`config.mk`:
```
export PLATFORM = ihp-sg13g2
export DESIGN_NAME = serial_subtractor
export DESIGN_NICKNAME = d
export VERILOG_FILES = /design/src/rtl/serial_subtractor.sv
export SDC_FILE = /design/constraint.sdc
export NUM_CORES = 1
export LEC_CHECK = 0
export BUFFER_PORTS_ARGS = -buffer_cell sg13g2_buf_2
export CAP_MARGIN = 20
export CORE_UTILIZATION = 40
export CTS_CLUSTER_DIAMETER = 80
export DETAILED_ROUTE_END_ITERATION = 8
export GPL_TIMING_DRIVEN = 1
export SETUP_SLACK_MARGIN = 0.5
export SKIP_LAST_GASP = 1
export SLEW_MARGIN = 10
export SYNTH_ARGS = -nofsm -noshare
export SYNTH_HDL_FRONTEND = slang
export SYNTH_SLANG_ARGS = --single-unit
```
`constraint.sdc`:
```
create_clock -name clk -period 1.3 [get_ports clk]
set_input_delay 0.195 -clock clk [delete_from_list [all_inputs] [get_ports clk]]
set_output_delay 0.195 -clock clk [all_outputs]
set_load 0.01 [all_outputs]
```
`src/rtl/serial_subtractor.sv`:
```
// Bit-serial N-bit subtractor: in1 - in2 - borrow_in, LSB first, one full-subtractor cell.
// Define SUB_OVERFLOW_EN to add a registered signed-overflow output.
module serial_subtractor #(
  parameter int N = 4
) (
  input  logic         clk,
  input  logic         rst_n,
  input  logic         start,
  input  logic [N-1:0] in1,
  input  logic [N-1:0] in2,
  input  logic         borrow_in,
  output logic         busy,
  output logic         done,
  output logic [N-1:0] diff,
  output logic         borrow_out
`ifdef SUB_OVERFLOW_EN
  ,
  output logic         overflow
`endif
);

  localparam int            CW   = (N > 1) ? $clog2(N) : 1;
  localparam logic [CW-1:0] LAST = CW'(N - 1);

  typedef enum logic [1:0] {
    IDLE  = 2'd0,
    SHIFT = 2'd1,
    DONE  = 2'd2
  } state_t;

  state_t        state_q, state_d;
  logic [N-1:0]  a_q, a_d;
  logic [N-1:0]  b_q, b_d;
  logic [N-1:0]  res_q, res_d;
  logic          br_q, br_d;
  logic [CW-1:0] count_q, count_d;
  logic          busy_q, busy_d;
  logic          done_q, done_d;
  logic [N-1:0]  diff_q, diff_d;
  logic          borrow_out_q, borrow_out_d;

`ifdef SUB_OVERFLOW_EN
  logic msb1_q, msb1_d;
  logic msb2_q, msb2_d;
  logic overflow_q, overflow_d;
`endif

  logic         d_bit;
  logic         br_next;
  logic [N-1:0] a_shift;
  logic [N-1:0] b_shift;
  logic [N-1:0] res_shift;

  // The single full-subtractor cell, fed by the LSBs of the operand shifters.
  assign d_bit   = a_q[0] ^ b_q[0] ^ br_q;
  assign br_next = (~a_q[0] & b_q[0]) | (~(a_q[0] ^ b_q[0]) & br_q);

  // Operands shift right; each new difference bit enters the result from the MSB side.
  generate
    for (genvar gi = 0; gi < N; gi++) begin : g_shift
      if (gi == N - 1) begin : g_msb
        assign a_shift[gi]   = 1'b0;
        assign b_shift[gi]   = 1'b0;
        assign res_shift[gi] = d_bit;
      end else begin : g_low
        assign a_shift[gi]   = a_q[gi+1];
        assign b_shift[gi]   = b_q[gi+1];
        assign res_shift[gi] = res_q[gi+1];
      end
    end
  endgenerate

  always_comb begin
    state_d      = state_q;
    a_d          = a_q;
    b_d          = b_q;
    res_d        = res_q;
    br_d         = br_q;
    count_d      = count_q;
    busy_d       = busy_q;
    done_d       = 1'b0;
    diff_d       = diff_q;
    borrow_out_d = borrow_out_q;
`ifdef SUB_OVERFLOW_EN
    msb1_d       = msb1_q;
    msb2_d       = msb2_q;
    overflow_d   = overflow_q;
`endif

    case (state_q)
      IDLE, DONE: begin
        busy_d  = 1'b0;
        state_d = IDLE;
        if (start) begin
          a_d     = in1;
          b_d     = in2;
          br_d    = borrow_in;
          res_d   = '0;
          count_d = '0;
          busy_d  = 1'b1;
          state_d = SHIFT;
`ifdef SUB_OVERFLOW_EN
          msb1_d  = in1[N-1];
          msb2_d  = in2[N-1];
`endif
        end
      end

      SHIFT: begin
        a_d     = a_shift;
        b_d     = b_shift;
        res_d   = res_shift;
        br_d    = br_next;
        count_d = count_q + CW'(1);
        if (count_q == LAST) begin
          // Results are published straight from the final bit so they appear with done.
          state_d      = DONE;
          busy_d       = 1'b0;
          done_d       = 1'b1;
          diff_d       = res_shift;
          borrow_out_d = br_next;
`ifdef SUB_OVERFLOW_EN
          overflow_d   = (msb1_q != msb2_q) && (d_bit != msb1_q);
`endif
        end
      end

      default: begin
        state_d = IDLE;
        busy_d  = 1'b0;
      end
    endcase
  end

  always_ff @(posedge clk or negedge rst_n) begin
    if (!rst_n) begin
      state_q      <= IDLE;
      a_q          <= '0;
      b_q          <= '0;
      res_q        <= '0;
      br_q         <= 1'b0;
      count_q      <= '0;
      busy_q       <= 1'b0;
      done_q       <= 1'b0;
      diff_q       <= '0;
      borrow_out_q <= 1'b0;
`ifdef SUB_OVERFLOW_EN
      msb1_q       <= 1'b0;
      msb2_q       <= 1'b0;
      overflow_q   <= 1'b0;
`endif
    end else begin
      state_q      <= state_d;
      a_q          <= a_d;
      b_q          <= b_d;
      res_q        <= res_d;
      br_q         <= br_d;
      count_q      <= count_d;
      busy_q       <= busy_d;
      done_q       <= done_d;
      diff_q       <= diff_d;
      borrow_out_q <= borrow_out_d;
`ifdef SUB_OVERFLOW_EN
      msb1_q       <= msb1_d;
      msb2_q       <= msb2_d;
      overflow_q   <= overflow_d;
`endif
    end
  end

  assign busy       = busy_q;
  assign done       = done_q;
  assign diff       = diff_q;
  assign borrow_out = borrow_out_q;
`ifdef SUB_OVERFLOW_EN
  assign overflow   = overflow_q;
`endif

endmodule

```
# ---- Yosys cells after proc, flatten, opt, wreduce, memory -nomap -nowiden
# Cells that the tools add are included.
dict set report totals {
  elab_cells 46
  regBits 24
  in_bits 12
  out_inout_bits 7
}
dict set report classes {
  bitwise 7
  n_reduce_logical 5
  add_sub_neg 1
  n_eq_ne 5
  n_mux 18
}
# cell n
set op_table {}
lappend op_table {{case mux 4 bit (2 select lines)} 3}
lappend op_table {{two-way mux 4 bit} 3}
lappend op_table {{case mux 2 bit (2 select lines)} 2}
lappend op_table {{two-way mux 1 bit} 6}
lappend op_table {{== test 2 bit, second input constant} 2}
lappend op_table {{two-way mux 2 bit} 2}
lappend op_table {{!= test 2 bit, second input constant} 2}
lappend op_table {{case mux 1 bit (2 select lines)} 2}
lappend op_table {{AND reduction 2 bit} 2}
lappend op_table {{adder 2 x 1 -> 2 bit, second input constant} 1}
lappend op_table {{bitwise AND 1 bit} 2}
lappend op_table {{== test 2 x 1 -> 1 bit, second input constant} 1}
lappend op_table {{logical NOT 2 bit} 1}
lappend op_table {{NOT 1 bit} 2}
lappend op_table {{nonzero test 2 bit} 1}
lappend op_table {{OR reduction 2 bit} 1}
lappend op_table {{XOR 1 bit} 2}
lappend op_table {{bitwise OR 1 bit} 1}

# ---- Depth between registers and ports, before layout
# Gate-level depths: netlist of run 1.
dict set report logic_depth {
  word_depth 5
  depth_mapped 5
  mapped_depth_nobuf 4
}

# ---- Worst setup path before layout of run 1
# No wires, ideal clock.
dict set report synth_timing {
  path_type {register to register}
  startpoint {register, netlist name busy}
  endpoint {register diff_q[0], in the netlist diff[0]}
  period_less_slack_ns 0.878
  stages_incl_launch_ff 6
  setup_slack_ns 0.422
  setup_ns 0.122
  arrival_ns 0.756
  n_path_buf 1
  required_time_ns 1.178
  cell_sequence {dfrbpq_1 -> nor2b_2 -> buf_8 -> nand2_2 -> inv_2 -> mux2_1}
}
# item line
set synth_lines {}
lappend synth_lines {{end signal: assignment} 161} ;# diff_q <= diff_d;
lappend synth_lines {{end: declaration} 39} ;# logic [N-1:0] diff_q, diff_d;

==> summary.md, run 1 <==
| Metric | Value |
|---|---|
| DRC violation count after routing | `0` |
| Wirelength, routed | `between 2000 and 3000 µm` |
| Clock tree from TritonCTS | `done` |
| All-Layer GR Usage | `0.0432` |
| Number of port buffers | `18` |
| Total grt overflow | `0` |
| R2R Path Start | `busy$_DFFE_PN0P_` |
| Die Span Y | `slightly above 100 µm` |
| Kind of end point of the critical path | `flop` |
| Launching instance or port of the critical path | `busy$_DFFE_PN0P_` |
| Chip width | `a little over 100 µm` |
| Flop2flop setup slack | `~0.48 ns` |
| Number of global-route vias before repair | `730` |
| Routed Antenna Nets | `0` |
| Count of antenna diodes in the layout | `0` |
| Clock insertion delay at the later pin of the skew report | `roughly 0.2 ns` |
| Number of instances in the synthesized netlist | `83` |
| Per-cell via count in the routed design | `between 5 and 6` |
| Count of cells along the worst hold path | `3` |
| Share of Yosys cell area claimed by the top area cell type | `0.627` |
| Total power density per cell area | `1150 nW/µm²` |
| Synth area leader | `sg13g2_dfrbpq_1` |
| CTS Root Buffer Type | `sg13g2_buf_2` |
| Final instance count without filler cells | `between 100 and 150` |
| Effective utilization at floorplan | `0.436` |
| Maximum number of pins on one net before global-route repair | `9` |
| Synth unique cells | `19` |
| Fmax | `~1200 MHz` |
| Startpoint Class | `flop` |
| Post-synthesis register bit count | `22` |
| Worst Hold End | `a_q[3]$_DFFE_PN0P_` |
| Area growth from synthesis to layout | `20.6%` |
| VDD IR max | `7.51 mV` |
| Sequential fraction of the synthesis area | `0.627` |
| First-pass iteration count of the detailed router | `2` |
| Startpoint of the worst hold path | `in1[3]` |
| Gpl congestion | `0.475` |
| Depth of the worst register-to-register path | `6` |
| Leak Pwr | `~130 nW` |
| Number of max-capacitance violations reported | `0` |
| Number of warning messages in the yosys log | `1` |
| Class of the most critical hold timing path | `primary input to flop` |
| Max-fanout violation count | `0` |
| First-pass GRT wire length | `4480 µm` |
| Sinks on Clock Net | `22` |
| RSZ-0062 raised after global routing | `true` |
| Total Nets Final | `about 140` |
| DIE AREA | `about 10000 µm²` |
| Fraction of final layout cells with drive strength greater than 1 | `0.268` |
| Dpl hpwl | `roughly 2000 µm` |
| Number of setup violations in the final report | `0` |
| Post-synthesis area per instance | `around 21 µm²` |
| Number of max-slew violations in the final report | `0` |
| Maximum fanout encountered on the critical timing path | `7` |
| Number of cells in the design after placement | `104` |
| Clock slew at the register clock pins of the worst setup and hold paths | `around 0.07 ns` |
| R2R Path End | `br_q$_DFFE_PN0P_` |
| Core region area | `roughly 3900 µm²` |
| Fraction of the cycle the final worst path needs | `0.633` |
| Synthesized Nets | `between 90 and 100` |
| Site Rows | `16` |
| Worst clock skew on the final layout | `around 0.002 ns` |
| Class of the most critical setup path | `flop to flop` |
| Hold Fails Final Rpt | `0` |
| H-tree level count | `2` |
| Slew margin rel. | `0.900` |
| Longest Clk Path Bufs | `2` |
| Dominant cells by area after synthesis | `sg13g2_dfrbpq_1 (63%), sg13g2_mux2_1 (9.5%), sg13g2_o21ai_1 (4.7%)` |
| Leading cell types in the layout, fill and taps excluded | `sg13g2_buf_2 (24), sg13g2_dfrbpq_1 (21), sg13g2_buf_1 (14)` |
| Routed WL per cell | `22.7 µm` |
| Post-route minimum period | `0.823 ns` |
| Number of antenna violations at the first check in global routing | `0` |
| Most common library cell in the layout ignoring fill and taps | `sg13g2_buf_2` |
| Slew of the pin with the lowest slew margin | `0.251 ns` |
| TritonCTS buffer count | `5` |
| Synthesized area | `around 1700 µm²` |
| Run status | `complete, no violations` |
| Boundary Pins | `19` |
| CP Data Arrival Time | `around 0.90 ns` |
| Post-route cell area | `2070 µm²` |
| Number of tap cells added at floorplan | `0` |
| Aggregate negative setup slack | `0 ns` |
| Dpl cell area | `around 1900 µm²` |
| Number of vias in the routed layout | `around 700` |
| Initial DRC Count | `37` |
| Critical path data required time | `about 1.4 ns` |
==> state kept, by name, summed over array words and instances, names as in the netlist <==
name	count
count_q	2
a_q	4
res_q	3
busy	1
borrow_out	1
diff	4
state_q	1
br_q	1
b_q	4
done	1
==> layout make-up <==
cell class              count  area, µm²
fillers                   229       1870
inverters                   7       39.9
clock inverters             2       10.9
flip-flops and latches     22       1080
clock buffers               5       45.4
repair buffers             35        321
multi-input cells          52        577
==> what timing repair did <==
action	4_1_cts	5_1_grt
resized for setup	5	1
pin swaps	1	6
hold buffers	0	0
setup buffers	6	6
setup endpoints to repair	11	20
==> metrics by stage <==
step / setup slack, ns / utilization / total power [mW] / hold slack (ns)
2_1_floorplan: 0.466 / - / 1.90 / 0.262
3_5_place_dp: 0.232 / 0.478 / 2.07 / 0.277
4_1_cts: 0.496 / 0.509 / 2.33 / 0.183
3_3_place_gp: 0.253 / 0.478 / 2.05 / 0.274
6_report: 0.477 / 0.525 / 2.39 / 0.186
5_1_grt: 0.429 / 0.525 / 2.54 / 0.178
==> metal layers <==
metal	wire length (µm)	vias up	global-route usage
Metal2	1480	313	0.104
Metal4	19	0	0
Metal3	1300	6	0.0720
Metal5	0	-	0
Metal1	-	377	-
==> critical path: stages, from the launching register on <==
cell and delay [ns]:
sg13g2_dfrbpq_2 0.22, sg13g2_nor2b_2 0.14, sg13g2_buf_1 0.09, sg13g2_nor2_2 0.05, sg13g2_buf_8 0.08, sg13g2_a22oi_1 0.07, sg13g2_o21ai_1 0.05
==> Yosys cell counts <==
master	instances
sg13g2_nor2b_2	1
sg13g2_nand2_2	1
sg13g2_buf_8	1
sg13g2_nand2b_1	3
sg13g2_mux2_1	9
sg13g2_xor2_1	1
sg13g2_nor2_2	1
sg13g2_a21oi_1	4
sg13g2_dfrbpq_1	22
sg13g2_o21ai_1	9
sg13g2_xnor2_1	2
sg13g2_inv_1	6
sg13g2_nand2_1	7
sg13g2_nor2_1	3
sg13g2_inv_2	1
sg13g2_a22oi_1	6
sg13g2_and2_1	4
sg13g2_nor2b_1	1
sg13g2_buf_2	1
==> kinds of logic (layout without fill, tap and decap cells) <==
| group | Yosys count | count (layout) | synth area share |
|---|---|---|---|
| multiplexers | 9 | 9 | 0.0949 |
| XOR/XNOR | 3 | 3 | 0.0253 |
| AND/OR/NAND/NOR | 21 | 21 | 0.104 |
| buffers and inverters | 9 | 49 | 0.0422 |
| flip-flops | 22 | 22 | 0.627 |
| AO/OA/AOI/OAI | 19 | 19 | 0.106 |
==> power by group <==
part | switching (mW) | internal (mW)
sequential | 0.118 | 1.31
clock | 0.142 | 0.0816
combinational | 0.343 | 0.397
total | 0.604 | 1.79
==> worst max path at each step <==
| stage | to | slack, ns |
|---|---|---|
| 3_5_place_dp | b_q[2]$_DFFE_PN0P_ | 0.23 |
| 4_1_cts | diff[0]$_DFFE_PN0P_ | 0.50 |
| 2_1_floorplan | diff[0]$_DFFE_PN0P_ | 0.47 |
| 3_3_place_gp | b_q[2]$_DFFE_PN0P_ | 0.25 |
| 5_1_grt | res_q[1]$_DFFE_PN0P_ | 0.43 |
| 6_report | br_q$_DFFE_PN0P_ | 0.48 |
(Power assumes the default switching activity.)
==> run 2: changes to the inputs <==
==> constraint.sdc (replaced) <==
create_clock -name clk -period 0.8 [get_ports clk]
set_input_delay 0.12 -clock clk [delete_from_list [all_inputs] [get_ports clk]]
set_output_delay 0.12 -clock clk [all_outputs]
set_load 0.01 [all_outputs]
==> run 2 against run 1 <==
The run now ends with setup timing unresolved; utilization rose by 6.4 points; non-clock buffer count rose by 9; final area grew 12%; worst hold slack lost 0.075 ns; register-to-register slack got worse by 0.49 ns.
==> summary.md, run 2 (same netlist as run 1, synthesis figures left out) <==
| Metric | Value |
|---|---|
| Gpl congestion | `around 0.47` |
| Hold Fails Final Rpt | `0` |
| R2R Path Start | `busy$_DFFE_PN0P_` |
| Fraction of the cycle the final worst path needs | `1.02` |
| VDD IR max | `between 15 and 20 mV` |
| Total grt overflow | `0` |
| First-pass GRT wire length | `between 4000 and 5000 µm` |
| Count of antenna diodes in the layout | `0` |
| Worst hold slack after final layout | `around 0.11 ns` |
| Site Rows | `16` |
| DRC violation count after routing | `0` |
| First-pass iteration count of the detailed router | `3` |
| Startpoint of the worst hold path | `in1[3]` |
| Max-fanout violation count | `0` |
| Area growth from synthesis to layout | `35.3%` |
| Longest Clk Path Bufs | `2` |
| Clock insertion delay at the later pin of the skew report | `around 0.20 ns` |
| Number of global-route vias before repair | `~740` |
| Total Nets Final | `144` |
| Leak Pwr | `around 120 nW` |
| Chip width | `approximately 100 µm` |
| Fraction of final layout cells with drive strength greater than 1 | `0.371` |
| Violations in the final reports | `setup timing` |
| Slew margin rel. | `0.951` |
| Effective utilization at floorplan | `0.436` |
| Dpl cell area | `1980 µm²` |
| Dpl hpwl | `between 2000 and 2500 µm` |
| Leading cell types in the layout, fill and taps excluded | `sg13g2_buf_2 (20), sg13g2_buf_1 (16), sg13g2_dfrbpq_1 (15)` |
| All-Layer GR Usage | `0.0463` |
| Count of cells along the worst hold path | `3` |
| Number of vias in the routed layout | `just over 700` |
| Multi-input gate area in the final layout | `approximately 600 µm²` |
| DR WL Metal4 | `about 22 µm` |
| Most common library cell in the layout ignoring fill and taps | `sg13g2_buf_2` |
| Total of fill cells in the finished design | `around 220` |
| Number of port buffers | `18` |
| Die Span Y | `between 100 and 150 µm` |
| Core region area | `~4000 µm²` |
| Maximum number of pins on one net before global-route repair | `9` |
| Initial DRC Count | `38` |
| Number of max-capacitance violations reported | `0` |
| Routed WL per cell | `approximately 22 µm` |
| Clock tree from TritonCTS | `done` |
| TritonCTS buffer count | `5` |
| Run status | `complete, but fails checks` |
| Storage element area | `approximately 1100 µm²` |
| Total power density per cell area | `approximately 1900 nW/µm²` |
| PnR Total Power | `4.37 mW` |
| Routed wl Metal3 | `around 1300 µm` |
| Final critical-path setup slack | `-0.0138 ns` |
| Number of tap cells added at floorplan | `0` |
| Critical path data required time | `approximately 0.9 ns` |
| CTS Root Buffer Type | `sg13g2_buf_2` |
| Post-route cell area | `roughly 2300 µm²` |
| Class of the most critical hold timing path | `primary input to flop` |
| Worst Hold End | `a_q[3]$_DFFE_PN0P_` |
| Wirelength, routed | `roughly 2900 µm` |
| Flop2flop setup slack | `-0.01 ns` |
| Startpoint Class | `flop` |
| Number of hold-repair buffers added at the cts stage | `0` |
| Wire length the detailed router placed on Metal2 | `1590 µm` |
| Number of setup violations in the final report | `7` |
| CP Data Arrival Time | `about 0.90 ns` |
| Fmax | `roughly 1200 MHz` |
| H-tree level count | `2` |
| RSZ-0062 raised after global routing | `true` |
| Sinks on Clock Net | `22` |
| Boundary Pins | `19` |
| Final instance count without filler cells | `132` |
| R2R Path End | `diff[0]$_DFFE_PN0P_` |
| Per-cell via count in the routed design | `approximately 5.3` |
| Number of max-slew violations in the final report | `0` |
| Clock slew at the register clock pins of the worst setup and hold paths | `roughly 0.07 ns` |
| Number of antenna violations at the first check in global routing | `0` |
| Depth of the worst register-to-register path | `4` |
| Kind of end point of the critical path | `flop` |
| Maximum fanout encountered on the critical timing path | `6` |
| Routed Antenna Nets | `0` |
| Post-route minimum period | `0.814 ns` |
| Class of the most critical setup path | `flop to flop` |
| Slew of the pin with the lowest slew margin | `0.124 ns` |
| Number of cells in the design after placement | `112` |
| Worst clock skew on the final layout | `around 0.0064 ns` |
| DIE AREA | `around 10000 µm²` |
[run 2: cell types whose count changed in the layout (fill, tap and decap cells not counted), moves of 2 or more]
| cell | previous run | this run |
|---|---|---|
| sg13g2_dfrbpq_1 | 21 | 15 |
| sg13g2_dfrbpq_2 | 1 | 7 |
| sg13g2_buf_1 | 14 | 16 |
| sg13g2_buf_2 | 24 | 20 |
| sg13g2_buf_8 | 2 | 12 |
[run 2: layout make-up]
type,instances,share of cell area
Sequential cell,22,0.468
Clock buffer,5,0.0195
Inverter,7,0.0171
Timing Repair Buffer,44,0.236
Multi-Input combinational cell,52,0.254
Clock inverter,2,0.00468
[run 2: critical path, stage by stage (launching register included)]
cell and delay [ns]:
sg13g2_dfrbpq_2 0.21, sg13g2_nor2b_2 0.14, sg13g2_nand2_2 0.13, sg13g2_inv_2 0.05, sg13g2_mux2_1 0.16
[run 2: stage by stage]
| stage | setup TNS [ns] | utilization | worst slack [ns] |
|---|---|---|---|
| 2_1_floorplan | -0.0327 | - | -0.0327 |
| 3_3_place_gp | -0.0855 | 0.502 | -0.0429 |
| 3_5_place_dp | -0.124 | 0.502 | -0.0526 |
| 4_1_cts | -0.0219 | 0.571 | -0.0111 |
| 5_1_grt | -0.989 | 0.590 | -0.0828 |
| 6_report | -0.0447 | 0.590 | -0.0138 |
[run 2: power by group]
group | internal [mW] | switching, mW | total, mW
clock network | 0.133 | 0.231 | 0.364
registers | 2.16 | 0.197 | 2.35
logic | 1.02 | 0.631 | 1.65
[run 2: what timing repair did]
action,CTS,global route
resized for setup,19,6
endpoints found under the setup margin,47,29
endpoints found under the hold margin,0,0
pin swaps,2,2
setup buffers,10,3
[run 2: worst max-delay path by stage]
stage	startpoint	slack, ns	to	cells past startpoint
after CTS	busy$_DFFE_PN0P_	-0.01	diff[0]$_DFFE_PN0P_	4
after detailed placement	start	-0.05	b_q[2]$_DFFE_PN0P_	5
after global placement	start	-0.04	b_q[2]$_DFFE_PN0P_	5
final	busy$_DFFE_PN0P_	-0.01	diff[0]$_DFFE_PN0P_	4
after global routing	busy$_DFFE_PN0P_	-0.08	diff[0]$_DFFE_PN0P_	4
after floorplan	busy$_DFFE_PN0P_	-0.03	diff[0]$_DFFE_PN0P_	5
[run 2: routing by layer]
metal | vias to the layer above | track usage | share of wire
Metal1 | 398 | - | -
Metal2 | 304 | 0.115 | 0.54
Metal3 | 4 | 0.0746 | 0.45
Metal4 | 0 | 0 | 0.0075
Metal5 | - | 0 | 0
==> run 3: changes to the inputs <==
--- a/config.mk
+++ b/config.mk
@@ -7,12 +7,14 @@
 export LEC_CHECK = 0
 export BUFFER_PORTS_ARGS = -buffer_cell sg13g2_buf_2
 export CAP_MARGIN = 20
+export CELL_PAD_IN_SITES_DETAIL_PLACEMENT = 0
+export CELL_PAD_IN_SITES_GLOBAL_PLACEMENT = 1
 export CORE_UTILIZATION = 40
 export CTS_CLUSTER_DIAMETER = 80
 export DETAILED_ROUTE_END_ITERATION = 8
 export GPL_TIMING_DRIVEN = 1
+export PLACE_DENSITY_LB_ADDON = 0.1
 export SETUP_SLACK_MARGIN = 0.5
-export SKIP_LAST_GASP = 1
 export SLEW_MARGIN = 10
 export SYNTH_ARGS = -nofsm -noshare
 export SYNTH_HDL_FRONTEND = slang
==> run 3 against run 2 <==
Worst hold slack got worse by 0.0040 ns; global-route usage increased by 0.075 points; count of clock-buffer cells in the layout increased by 1; register-to-register slack about the same; die area unchanged; first-iteration DRC count increased by 16%; the flow still finishes with violations (setup timing).
==> summary.md, run 3 (same netlist as run 1, synthesis figures left out) <==
| Metric | Value |
|---|---|
| Number of max-capacitance violations reported | `0` |
| Number of vias in the routed layout | `a little over 700` |
| H-tree level count | `2` |
| Number of setup violations in the final report | `3` |
| Kind of end point of the critical path | `flop` |
| Metal2 track utilization from global routing | `0.117` |
| Class of the most critical setup path | `flop to flop` |
| RSZ-0062 raised after global routing | `true` |
| Final critical-path setup slack | `-0.0137 ns` |
| R2R Path End | `br_q$_DFFE_PN0P_` |
| Worst clock skew on the final layout | `~0.015 ns` |
| Boundary Pins | `19` |
| Fraction of the cycle the final worst path needs | `1.02` |
| Wirelength, routed | `3060 µm` |
| Per-cell via count in the routed design | `about 5.3` |
| Routed WL per cell | `~23 µm` |
| Total power density per cell area | `roughly 1900 nW/µm²` |
| Slew of the pin with the lowest slew margin | `around 0.12 ns` |
| Gpl congestion | `between 0.4 and 0.5` |
| Number of hold-repair buffers added at the cts stage | `0` |
| GR Layer Usage Metal3 | `0.0761` |
| Number of antenna violations at the first check in global routing | `0` |
| Flop2flop setup slack | `-0.01 ns` |
| Count of antenna diodes in the layout | `0` |
| Area growth from synthesis to layout | `41.8%` |
| First-pass iteration count of the detailed router | `4` |
| Sinks on Clock Net | `22` |
| Clock slew at the register clock pins of the worst setup and hold paths | `around 0.080 ns` |
| Die Span Y | `between 100 and 150 µm` |
| First-pass GRT wire length | `around 5000 µm` |
| Total Nets Final | `146` |
| Final instance count without filler cells | `about 140` |
| Core region area | `around 3900 µm²` |
| Depth of the worst register-to-register path | `6` |
| Max-fanout violation count | `0` |
| Number of max-slew violations in the final report | `0` |
| Total grt overflow | `0` |
| GR Util Metal4 | `0` |
| Hold Fails Final Rpt | `0` |
| Leak Pwr | `113 nW` |
| Run status | `complete, but fails checks` |
| Site Rows | `16` |
| Slew margin rel. | `0.952` |
| Number of port buffers | `18` |
| Routed Antenna Nets | `0` |
| Effective utilization at floorplan | `0.436` |
| Maximum number of pins on one net before global-route repair | `9` |
| TritonCTS buffer count | `5` |
| Leading cell types in the layout, fill and taps excluded | `sg13g2_buf_2 (20), sg13g2_dfrbpq_1 (16), sg13g2_buf_8 (16)` |
| Aggregate negative setup slack | `-0.0259 ns` |
| Most common library cell in the layout ignoring fill and taps | `sg13g2_buf_2` |
| Clock tree from TritonCTS | `done` |
| Count of cells along the worst hold path | `3` |
| VDD IR max | `approximately 20 mV` |
| Fmax | `around 1200 MHz` |
| DIE AREA | `10100 µm²` |
| DRC violation count after routing | `0` |
| Clock insertion delay at the later pin of the skew report | `~0.20 ns` |
| Share of the core filled with cells in the final layout | `0.618` |
| Fraction of final layout cells with drive strength greater than 1 | `0.422` |
| Post-route minimum period | `about 0.81 ns` |
| Dpl hpwl | `between 2000 and 2500 µm` |
| Maximum fanout encountered on the critical timing path | `7` |
| Startpoint of the worst hold path | `in1[3]` |
| Longest Clk Path Bufs | `2` |
| CTS Root Buffer Type | `sg13g2_buf_2` |
| R2R Path Start | `busy$_DFFE_PN0P_` |
| Global-route layer with the greatest usage | `Metal2` |
| Number of cells in the design after placement | `115` |
| Violations in the final reports | `setup timing` |
| Worst Hold End | `a_q[3]$_DFFE_PN0P_` |
| Number of tap cells added at floorplan | `0` |
| Chip width | `101 µm` |
| Critical path data required time | `0.88 ns` |
| Class of the most critical hold timing path | `primary input to flop` |
| Number of global-route vias before repair | `790` |
| Startpoint Class | `flop` |
| All-Layer GR Usage | `0.0470` |
| Initial DRC Count | `44` |
| CP Data Arrival Time | `a little under 0.9 ns` |
==> run 3: changes by cell type in the layout (fill, tap and decap cells not counted), sizes merged <==
cell	before	now
buf	49	52
==> run 3: routing by layer <==
metal | routed length, µm | part of all wire | vias up
Metal5 | 0 | 0 | -
Metal1 | - | - | 399
Metal4 | 21 | 0.0069 | 0
Metal3 | 1320 | 0.43 | 2
Metal2 | 1720 | 0.56 | 319
==> run 3: area by class of cell <==
class / instances / area, µm²
Multi-Input combinational cell: 52 / 610
Clock inverter: 2 / 10.9
Timing Repair Buffer: 46 / 637
Inverter: 7 / 39.9
Sequential cell: 22 / 1090
Clock buffer: 6 / 52.6
Fill cell: 213 / 1510
==> run 3: what timing repair did <==
action	in CTS	in global routing
setup buffers	6	6
pin swaps	2	9
gates cloned	0	0
endpoints found under the setup margin	48	29
resized for setup	21	10
endpoints found under the hold margin	0	0
==> run 3: report_power, final <==
group / total (mW) / internal [mW] / switching, mW
registers: 2.35 / 2.15 / 0.204
logic: 1.88 / 1.19 / 0.688
clock network: 0.378 / 0.147 / 0.232
total: 4.61 / 3.49 / 1.12
==> run 3: worst max path at each step <==
stage	from	end	slack [ns]
2_1_floorplan	busy$_DFFE_PN0P_	diff[0]$_DFFE_PN0P_	-0.03
3_3_place_gp	start	b_q[0]$_DFFE_PN0P_	-0.05
3_5_place_dp	start	b_q[2]$_DFFE_PN0P_	-0.05
4_1_cts	busy$_DFFE_PN0P_	diff[3]$_DFFE_PN0P_	-0.03
5_1_grt	busy$_DFFE_PN0P_	diff[2]$_DFFE_PN0P_	-0.06
6_report	busy$_DFFE_PN0P_	br_q$_DFFE_PN0P_	-0.01
==> run 3: per-stage QoR <==
stage	cell area, µm²	setup slack [ns]	hold WS, ns	total power [mW]
finish	2440	-0.0137	0.107	4.61
global route	2440	-0.0630	0.0829	4.86
CTS	2310	-0.0311	0.103	4.38
detailed placement	2030	-0.0547	0.283	3.59
global placement	2030	-0.0463	0.281	3.56
floorplan	1730	-0.0327	0.217	3.11
==> run 3: worst max-delay path, stage by stage, from the launching register on <==
cell	delay (ns)
sg13g2_dfrbpq_2	0.21
sg13g2_nor2b_2	0.15
sg13g2_buf_8	0.11
sg13g2_nor2_2	0.04
sg13g2_buf_8	0.08
sg13g2_a22oi_1	0.07
sg13g2_o21ai_1	0.05
